**src/rtl/exp_fixed_point.sv**
```systemverilog
// exp_fixed_point
//   Two-stage pipelined e^x approximator using the third-order Taylor
//   polynomial 1 + x + x^2/2 + x^3/6. Every arithmetic step truncates.
//
//   Operand x_in is read as unsigned Q1.FRAC (FRAC = WIDTH-1), so x is in [0, 2).
//   Result exp_out is Q.FRAC in a double-width signed word and is never negative.
//
// Ports
//   clk     : rising-edge clock
//   rst     : synchronous active-high reset; clears every register and wins over enable
//   enable  : advances both stages together; all registers hold when low
//   x_in    : operand, WIDTH bits, bit pattern read as unsigned Q1.FRAC
//   exp_out : registered result, 2*WIDTH bits signed, valid two enabled edges after x_in
module exp_fixed_point #(
    parameter int WIDTH = 8
) (
    input  logic                      clk,
    input  logic                      rst,
    input  logic                      enable,
    input  logic signed [WIDTH-1:0]   x_in,
    output logic signed [2*WIDTH-1:0] exp_out
);

    localparam int FRAC = WIDTH - 1;
    localparam int X2_W = WIDTH + 1;   // floor(u^2 / 2^FRAC) < 2^(WIDTH+1)
    localparam int X3_W = WIDTH + 2;   // floor(x2 * u / 2^FRAC) < 2^(WIDTH+2)
    localparam int OUT_W = 2 * WIDTH;

    localparam logic [OUT_W-1:0] ONE = OUT_W'(1) << FRAC;
    localparam logic [X3_W-1:0]  SIX = X3_W'(6);

    // Square of the operand, rescaled to Q.FRAC by dropping the low FRAC bits.
    function automatic logic [X2_W-1:0] trunc_square(input logic [WIDTH-1:0] u);
        logic [2*WIDTH-1:0] prod;
        prod = {{WIDTH{1'b0}}, u} * {{WIDTH{1'b0}}, u};
        return prod[FRAC +: X2_W];
    endfunction

    // Cube from the stored square, again dropping the low FRAC bits.
    function automatic logic [X3_W-1:0] trunc_cube(input logic [X2_W-1:0] x2,
                                                   input logic [WIDTH-1:0] u);
        logic [X2_W+WIDTH-1:0] prod;
        prod = {{WIDTH{1'b0}}, x2} * {{X2_W{1'b0}}, u};
        return prod[FRAC +: X3_W];
    endfunction

    // ONE + u + x2/2 + x3/6, all truncating; the sum always fits OUT_W bits.
    function automatic logic signed [OUT_W-1:0] poly_sum(input logic [X2_W-1:0] x2,
                                                         input logic [WIDTH-1:0] u);
        logic [X3_W-1:0]  x3;
        logic [X3_W-1:0]  t3;
        logic [X2_W-1:0]  t2;
        logic [OUT_W-1:0] acc;
        x3  = trunc_cube(x2, u);
        t3  = x3 / SIX;
        t2  = x2 >> 1;
        acc = ONE
            + {{(OUT_W-WIDTH){1'b0}}, u}
            + {{(OUT_W-X2_W){1'b0}}, t2}
            + {{(OUT_W-X3_W){1'b0}}, t3};
        return $signed(acc);
    endfunction

    logic [WIDTH-1:0] u_p0;
    logic [WIDTH-1:0] u_p1;
    logic [X2_W-1:0]  x2_p1;

    assign u_p0 = $unsigned(x_in);

    // Stage 1: capture operand and its truncated square
    always_ff @(posedge clk) begin
        if (rst) begin
            u_p1  <= '0;
            x2_p1 <= '0;
        end else if (enable) begin
            u_p1  <= u_p0;
            x2_p1 <= trunc_square(u_p0);
        end
    end

    // Stage 2: cube, divide and accumulate into the output register
    always_ff @(posedge clk) begin
        if (rst) begin
            exp_out <= '0;
        end else if (enable) begin
            exp_out <= poly_sum(x2_p1, u_p1);
        end
    end

endmodule

```
**config.mk**
```make
export PLATFORM = asap7
export DESIGN_NAME = exp_fixed_point
export DESIGN_NICKNAME = d
export VERILOG_FILES = /design/src/rtl/exp_fixed_point.sv
export SDC_FILE = /design/constraint.sdc
export NUM_CORES = 1
export LEC_CHECK = 0
export BUFFER_PORTS_ARGS = -buffer_cell BUFx4_ASAP7_75t_R
export CAP_MARGIN = 10
export CORE_UTILIZATION = 60
export CORNER = BC
export CTS_CLUSTER_DIAMETER = 8
export DETAILED_ROUTE_END_ITERATION = 10
export PLACE_DENSITY = 0.8
export SYNTH_ARGS = -nofsm -noshare
export SYNTH_HDL_FRONTEND = slang
export SYNTH_SLANG_ARGS = --single-unit
```
**constraint.sdc**
```tcl
# times in ps, capacitances in fF
create_clock -name clk -period 880 [get_ports clk]
set_clock_uncertainty 20 [all_clocks]
set_input_delay 88 -clock clk [delete_from_list [all_inputs] [get_ports clk]]
set_output_delay 88 -clock clk [all_outputs]
set_load 1 [all_outputs]
```
======== Yosys cells after proc, flatten, opt, wreduce, memory -nomap -nowiden ========
Index checks and enable logic that the tools add are counted.
word-level totals
  output and inout port bits .............. 16
  bits in registers ....................... 33
  memory bits (read-only) ................. 0
  RAM bits ................................ 0
  memories kept ........................... 0
  bits in latches ......................... 0
  bits of input ports ..................... 11
operators by class
  shift-type cells ........................ 0
  add/subtract/negate cells ............... 3
  multiply operators ...................... 2
  equality and inequality tests ........... 0
  order comparisons ....................... 0
  bitwise operators ....................... 0
  div/mod/pow operators ................... 1
  muxes and demuxes ....................... 0
  reduce and logical (&&, ||, !) cells .... 0
operators with widths
  cell                     count
  $mul A9 B8 Y17           1
  $mul A8 B8 Y16           1
  $add A10 B10 Y11         1
  $add A9 B8 Y10           1
  $div A10 B3 Y10 const B  1
  $add A8 B8 Y9 const A    1

======== Logic depth before layout (Yosys ltp) ========
Gate-level depths: netlist of run 1.
  depth after elaboration ................. 3
  mapped depth ............................ 34

======== Worst setup path after synthesis of run 1 ========
OpenSTA, ideal clock, no wires.
  kind .................................... flip-flop to flip-flop
  start ................................... register u_p1[6]
  end ..................................... register exp_out[8]
  cell stages (with the launch flop) ...... 34
  arrival time ............................ 804.5 ps
  path buffers ............................ 2
  path slack .............................. 40.3 ps
  data required time ...................... 844.8 ps
  path through ............................ DFFHQNx1 > BUFx2 > NOR2x1 > FAx1 > INVx1 > FAx1 > INVx1 > FAx1 > INVx1 > FAx1 > XOR2x2 > NAND2x1 > OR3x1 > NOR2x1 > AO21x2 > AO32x1 > XOR2x2 > BUFx3 > OA21x2 > AOI22x1 > OR3x1 > AND2x2 > AO221x1 > FAx1 > AND2x2 > FAx1 > INVx1 > MAJx2 > MAJx2 > MAJx2 > OAI21x1 > AOI21x1 > XNOR2x2 > OA211x2
on the way
  cells in the longest elaborated chain, start to end .. 3
  elaborated cells between the ends (all ways) .. 5
ends and longest elaborated chain
  what                                               RTL line  source
  from (decl)                                        65        logic [WIDTH-1:0] u_p1;
  from (signal assigned)                             76        u_p1 <= u_p0;
  $mul A9 B8 Y17 or $add A8 B8 Y9 (tied branches)    43, 58
  $div A10 B3 Y10 or $add A9 B8 Y10 (tied branches)  55, 59
  $add A10 B10 Y11 (*)                               60        + {{(OUT_W-X3_W){1'b0}}, t3};
  to (signal assigned)                               86        exp_out <= poly_sum(x2_p1, u_p1);
  to (decl)                                          21        output logic signed [2*WIDTH-1:0] exp_out
Every way passes the cells marked *; elsewhere a longest branch is shown, timed or not.
A chain may end at the register's enable or synchronous reset.

======== Final worst setup path of run 1 ========
  start ................................... register x2_p1[0]
  end ..................................... register exp_out[8]
on the way
  cells in the longest elaborated chain, start to end .. 3
ends and longest elaborated chain
  what                    RTL line  source
  from (decl)             66        logic [X2_W-1:0] x2_p1;
  from (signal assigned)  77        x2_p1 <= trunc_square(u_p0);
  $mul A9 B8 Y17          43        prod = {{WIDTH{1'b0}}, x2} * {{X2_W{1'b0}}, u};
  $div A10 B3 Y10         55        t3 = x3 / SIX;
  $add A10 B10 Y11        60
Every way passes these cells.

==> impl_metrics.env, run 1 <==
export IMPL_rsz0062_at_grt="no"
export IMPL_die_y_um=13.94
export IMPL_pwr_share_comb_pct=79.3
export IMPL_place_congestion=0.6130
export IMPL_pwr_share_clk_pct=5.2
export IMPL_route_detailed_drc=0
export IMPL_dp_slack_ps=-2.320
export IMPL_routedLengthm2_um=510
export IMPL_power_per_cell_area_nw_per_um2=4943
export IMPL_cts_buffer_depth=2
export IMPL_synthArstFlopShare_pct=0
export IMPL_fp_dieArea_sq_um=194.3
export IMPL_numPortBuffers=20
export IMPL_critPathMostFrequentCell="FAx1"
export IMPL_hold_path_class="reg -> reg"
export IMPL_htreeDepth=1
export IMPL_synth_area_leaders="FAx1 (14%), XNOR2x2 (9.6%), DFFHQNx1 (9.2%)"
export IMPL_wl_m3_um=922
export IMPL_min_from="exp_out[9]"
export IMPL_postSynthAreaPerCell_sq_um=0.1150
export IMPL_postCtsHoldBufs=0
export IMPL_p_switching_uw=203.4
export IMPL_dr_pass1_iters=4
export IMPL_cts_tree="done"
export IMPL_worst_pin_slew_ps=228.3
export IMPL_netSwitchingFraction_pct=45.31
export IMPL_synth_cell_types=45
export IMPL_syn_cell_area_sq_um=85.54
export IMPL_dr_wl_m4_um=110
export IMPL_cap_violations=0
export IMPL_routed_wirelength_mm=1.579
export IMPL_ys_ff_latch=27
export IMPL_detail_route_antenna_nets=0
export IMPL_synthCells=744
export IMPL_yosysTopAreaCellShare_pct=13.84
export IMPL_cp_data_required_time_ps=894
export IMPL_coreArea_sq_um=137.9
export IMPL_p_leak_nw=67.39
export IMPL_yosysMostFrequentCell="INVx1"
export IMPL_grt_max_degree=41
export IMPL_rows=43
export IMPL_routedWlPerCell_um=1.842
export IMPL_die_w_um=13.94
export IMPL_internal_power_uw=245.5
export IMPL_synth_top_cells_by_count="INVx1 (99), NOR2x1 (71), FAx1 (58)"
export IMPL_r2r_start="x2_p1[0]"
export IMPL_cp_max_fo=13
export IMPL_crit_arrival_ps=868
export IMPL_endpoint_kind="flop"
export IMPL_p_seq_share_pct=15.5
export IMPL_critPathKind="reg -> reg"
export IMPL_status="complete, no violations"
export IMPL_yosys_area_top_type="FAx1"
export IMPL_period_minus_slack_ps=854.0
export IMPL_critPathMaxStageDelay_ps=60
export IMPL_cts_sinks=27
export IMPL_grt_ovfl_total=0
export IMPL_slew_headroom_pct=28.66
export IMPL_root_buffer="BUFx4"
export IMPL_numCtsBuffers=3
export IMPL_initial_utilization_pct=62.02
export IMPL_fin_util_pct=65.85
export IMPL_grt_pass1_wl_mm=2.588
export IMPL_vdd_drop_max_uv=1691
export IMPL_detailroute_via_count=6241
export IMPL_slowest_stage="DFFHQNx2"
export IMPL_first_iter_violations=189
export IMPL_clk_latency_ps=41
export IMPL_fin_ws_ps=26.05
export IMPL_ioPinCount=27
export IMPL_synth_main_ff_cell="DFFHQNx1"
export IMPL_whs_ps=30.85
export IMPL_syn2layout_area_growth_pct=6.170
export IMPL_period_share_pct=97.04
export IMPL_vias_per_cell=7.282
export IMPL_hold_violations=0
export IMPL_dp_hpwl_mm=1.309
export IMPL_placed_cells=822
export IMPL_final_cells=857
export IMPL_yosysSeqAreaShare_pct=9.204
export IMPL_drive_gt1_share_pct=41.89
export IMPL_grt_pass1_vias=5789
export IMPL_crit_path_start="x2_p1[0]"
export IMPL_grtUsageTotal_pct=9.722
export IMPL_setup_violations=0
export IMPL_power_total_uw=449.0
export IMPL_ys_warn_count=1
export IMPL_start_kind="flop"
export IMPL_final_max_slew_viol_count=0
export IMPL_nNetsFinal=841
export IMPL_clk_pin_slew_ps=24
export IMPL_fmax_mhz=1171
export IMPL_antenna_cells=0
layout make-up:
cell class | instances | area, sq um
clock buffer | 4 | 0.3791
fill | 686 | 47.11
inverter | 100 | 4.389
multi-input combinational | 565 | 68.76
sequential | 27 | 8.019
tap | 86 | 2.508
tie | 6 | 0.2624
timing repair buffer | 69 | 6.503
cell usage in the layout (no fill, tap or decap), drive strengths merged, types with 19 or more instances in the layout:
cell / instances
MAJ: 30
OA211: 37
BUF: 73
OA21: 24
OR2: 28
XOR2: 19
NAND2: 52
DFFHQN: 27
AND3: 20
INV: 100
AND2: 33
FA: 58
OR3: 21
AO21: 32
NOR2: 73
XNOR2: 58
metrics by stage:
stage               TNS (ps)  area, sq um
floorplan                  0        85.76
global placement           0        87.47
detailed placement    -3.533        87.47
CTS                        0        88.02
global route               0        90.82
finish                     0        90.82
per-layer routing:
metal	GRT usage (%)	share of wire, %
M7	0	0
M4	0.7181	7.0
M2	20.49	32
M5	1.969	2.3
M6	0	0
M3	23.14	58
flip-flops by register name, summed over array words and instances, names as in the netlist:
register  cells
x2_p1         9
exp_out      10
u_p1          8
critical path, delay by kind of cell (launching register included):
family	cells	cell delay, ps
flops	1	60
fa+ha+maj	9	289
buf+inv	4	55
simple gates	4	94
compound gates	12	266
xor+xnor	2	57
power by group through the flow:
stage | sequential [mW] | combinational (mW) | clock (mW)
finish | 0.0694 | 0.356 | 0.0235
detailed placement | 0.0728 | 0.338 | 0
floorplan | 0.0664 | 0.312 | 0
global placement | 0.0726 | 0.333 | 0
CTS | 0.0709 | 0.341 | 0.0236
global route | 0.0700 | 0.370 | 0.0246
worst paths after layout:
kind | cells after the start | slack (ps) | end
worst max-delay path | 31 | 26 | exp_out[8]
worst min register to register | 2 | 31 | exp_out[9]
worst min-delay path | 2 | 31 | exp_out[9]
worst max register to register | 31 | 26 | exp_out[8]
timing repair:
| item | 4_1_cts | 5_1_grt |
|---|---|---|
| endpoints found under the setup margin | 1 | 4 |
| gates resized for setup | 0 | 10 |
| setup buffers | 2 | 29 |
| pin swaps | 1 | 3 |
cell families (layout without fill, tap and decap cells):
group,Yosys count,in the layout,synth area share [%]
and+or+nand+nor,246,246,25.99
AOI/OAI and AO/OA,154,154,21.39
buffers and inverters,151,173,10.36
adders and majority gates,88,88,18.44
xor gates and xnor gates,77,77,14.56
DFF,27,27,9.204
other,1,6,0.05113
Note: power is estimated with default switching activity, not from simulation.
==> run 2: changes to the inputs <==
--- a/config.mk
+++ b/config.mk
@@ -5,6 +5,7 @@
 export SDC_FILE = /design/constraint.sdc
 export NUM_CORES = 1
 export LEC_CHECK = 0
+export ABC_AREA = 1
 export BUFFER_PORTS_ARGS = -buffer_cell BUFx4_ASAP7_75t_R
 export CAP_MARGIN = 10
 export CORE_UTILIZATION = 60
==> run 2 against run 1 <==
  * Count of clock-buffer cells in the layout is the same
  * Cell count grew 7.7%
  * Sequential share of layout area shrank 0.32 points
  * Maximum frequency grew 0.66%
  * Area after synthesis grew 2.7%
  * Die area grew 2.3%
  * Sequential power is essentially flat
  * Wire length shrank 6.5%
  * Combinational power grew 3%
  * Synthesized cell count grew 8.6%
  * Critical endpoint is now exp_out[9]
  * Largest cell class unchanged
  * Highest routed layer unchanged
==> impl_metrics.env, run 2 <==
export IMPL_status="complete, no violations"
export IMPL_ys_ff_latch=27
export IMPL_fin_ws_ps=31.63
export IMPL_postCtsHoldBufs=0
export IMPL_largest_register="exp_out"
export IMPL_largest_reg_flops=10
export IMPL_grtUsageTotal_pct=9.414
export IMPL_place_congestion=0.5893
export IMPL_routed_wirelength_mm=1.476
export IMPL_netSwitchingFraction_pct=46.52
export IMPL_drive_gt1_share_pct=33.41
export IMPL_cp_data_required_time_ps=893
export IMPL_ys_warn_count=1
export IMPL_grt_pass1_vias=5899
export IMPL_hold_violations=0
export IMPL_period_minus_slack_ps=848.4
export IMPL_dp_hpwl_mm=1.301
export IMPL_synthCells=808
export IMPL_whs_path_depth=2
export IMPL_route_detailed_drc=0
export IMPL_p_seq_share_pct=14.8
export IMPL_mostFrequentLayoutCell="INVx1"
export IMPL_clk_latency_ps=41
export IMPL_nFillCells=719
export IMPL_final_max_slew_viol_count=0
export IMPL_crit_path_start="u_p1[4]"
export IMPL_synth_main_ff_cell="DFFHQNx1"
export IMPL_timing_rr_end="exp_out[9]"
export IMPL_worst_pin_slew_ps=144.1
export IMPL_hold_path_class="reg -> reg"
export IMPL_die_w_um=14.10
export IMPL_r2r_start="u_p1[4]"
export IMPL_cpLargestDelayFamily="simple AND/OR/NAND/NOR gates"
export IMPL_grt_max_degree=29
export IMPL_layout_area_seq_sq_um=7.975
export IMPL_vdd_drop_max_uv=1806
export IMPL_period_share_pct=96.41
export IMPL_fp_dieArea_sq_um=198.8
export IMPL_critPathKind="reg -> reg"
export IMPL_cts_tree="done"
export IMPL_crit_arrival_ps=861
export IMPL_yosysMostFrequentCell="INVx1"
export IMPL_vias_per_cell=6.628
export IMPL_ioPinCount=27
export IMPL_pwr_share_comb_pct=78.7
export IMPL_stdcell_area_sq_um=93.68
export IMPL_nNetsFinal=905
export IMPL_slew_headroom_pct=54.95
export IMPL_synth_cell_types=38
export IMPL_slowest_stage="DFFHQNx2"
export IMPL_detail_route_antenna_nets=0
export IMPL_yosysTopAreaCellShare_pct=13.47
export IMPL_ff2ff_setup_slack_ps=32
export IMPL_syn2layout_area_growth_pct=6.621
export IMPL_r2r_cells=42
export IMPL_min_from="exp_out[0]"
export IMPL_p_leak_nw=66.36
export IMPL_initial_utilization_pct=61.41
export IMPL_setup_violations=0
export IMPL_top_regs="exp_out x10, x2_p1 x9, u_p1 x8"
export IMPL_root_buffer="BUFx4"
export IMPL_p_switching_uw=217.0
export IMPL_htreeDepth=1
export IMPL_first_iter_violations=125
export IMPL_rows=44
export IMPL_synth_area_leaders="FAx1 (13%), XOR2x2 (11%), NOR2x1 (11%)"
export IMPL_critPathMaxStageDelay_ps=53
export IMPL_routedWlPerCell_um=1.599
export IMPL_grt_pass1_wl_mm=2.526
export IMPL_multi_input_area_sq_um=70.10
export IMPL_yosysSeqAreaShare_pct=8.961
export IMPL_cap_violations=0
export IMPL_numCtsBuffers=3
export IMPL_numPortBuffers=20
export IMPL_place_area_sq_um=91.34
export IMPL_finalSetupTns_ps=0
export IMPL_cp_buffers_inverters=9
export IMPL_pwr_share_clk_pct=6.5
export IMPL_die_y_um=14.10
export IMPL_fmax_mhz=1179
export IMPL_detailroute_via_count=6118
export IMPL_fin_util_pct=65.48
export IMPL_cts_buffer_depth=2
export IMPL_layout_common_cells="INVx1 (142), NOR2x1 (105), NAND2x1 (63)"
export IMPL_yosys_area_top_type="FAx1"
export IMPL_antenna_cells=0
export IMPL_coreArea_sq_um=143.1
export IMPL_syn_cell_area_sq_um=87.86
export IMPL_min_to="exp_out[0]"
export IMPL_dr_pass1_iters=4
export IMPL_start_kind="flop"
export IMPL_power_per_cell_area_nw_per_um2=4980
export IMPL_clk_pin_slew_ps=20
export IMPL_synth_top_cells_by_count="INVx1 (145), NOR2x1 (107), NAND2x1 (63)"
export IMPL_postSynthAreaPerCell_sq_um=0.1087
export IMPL_internal_power_uw=249.4
export IMPL_grt_ovfl_total=0
export IMPL_endpoint_kind="flop"
export IMPL_dp_slack_ps=6.709
export IMPL_cts_sinks=27
export IMPL_cp_max_fo=6
export IMPL_synthArstFlopShare_pct=0
==> run 2: metrics by stage <==
stage,power (mW),cells,hold slack [ps]
2_1_floorplan,0.3873,813,24.07
3_3_place_gp,0.4172,903,25.34
3_5_place_dp,0.4223,903,26.14
4_1_cts,0.4522,907,26.24
5_1_grt,0.4839,923,28.98
6_report,0.4665,923,25.99
==> run 2: timing repair <==
action,CTS,global route
endpoints found under the setup margin,0,4
setup buffers,0,16
resized for setup,0,13
==> run 2: kinds of logic (layout without fill, tap and decap cells) <==
group / after synthesis / in the layout / share of synthesized area [%]
compound gates: 189 / 189 / 23.46
xor+xnor: 74 / 74 / 13.54
fa+ha+maj: 59 / 59 / 13.62
buf+inv: 194 / 216 / 11.48
flops: 27 / 27 / 8.961
other cells: 1 / 6 / 0.04978
simple gates: 264 / 264 / 28.87
==> run 2: routing by layer <==
metal	wire length, um	track usage [%]
M7	0	0
M2	528	21.04
M5	31	1.837
M6	0	0
M3	807	20.99
M4	109	1.174
==> run 2: worst min-delay path, cell delays in order, from the launching register on <==
cell      delay (ps)
DFFHQNx1          39
AO21x1            15
AOI21x1            5
==> run 2: power groups by stage <==
stage	Sequential, mW	Combinational [mW]	Clock [mW]
2_1_floorplan	0.0667	0.321	0
3_3_place_gp	0.0708	0.346	0
3_5_place_dp	0.0711	0.351	0
4_1_cts	0.0692	0.352	0.0305
5_1_grt	0.0698	0.383	0.0315
6_report	0.0693	0.367	0.0303
==> run 2: cell type report <==
class                   instances  share of cell area, %
well taps                      88                  2.739
repair buffers                 56                  5.541
clock buffers                   4                 0.5759
multi-input cells             586                  74.83
inverters                     156                  7.518
flip-flops and latches         27                  8.514
tie cells                       6                 0.2802
==> run 2: worst max-delay path by stage <==
stage                       to  cells past startpoint
CTS                 exp_out[9]                     42
global route        exp_out[9]                     42
finish              exp_out[9]                     42
floorplan           exp_out[9]                     43
detailed placement  exp_out[9]                     42
global placement    exp_out[9]                     42
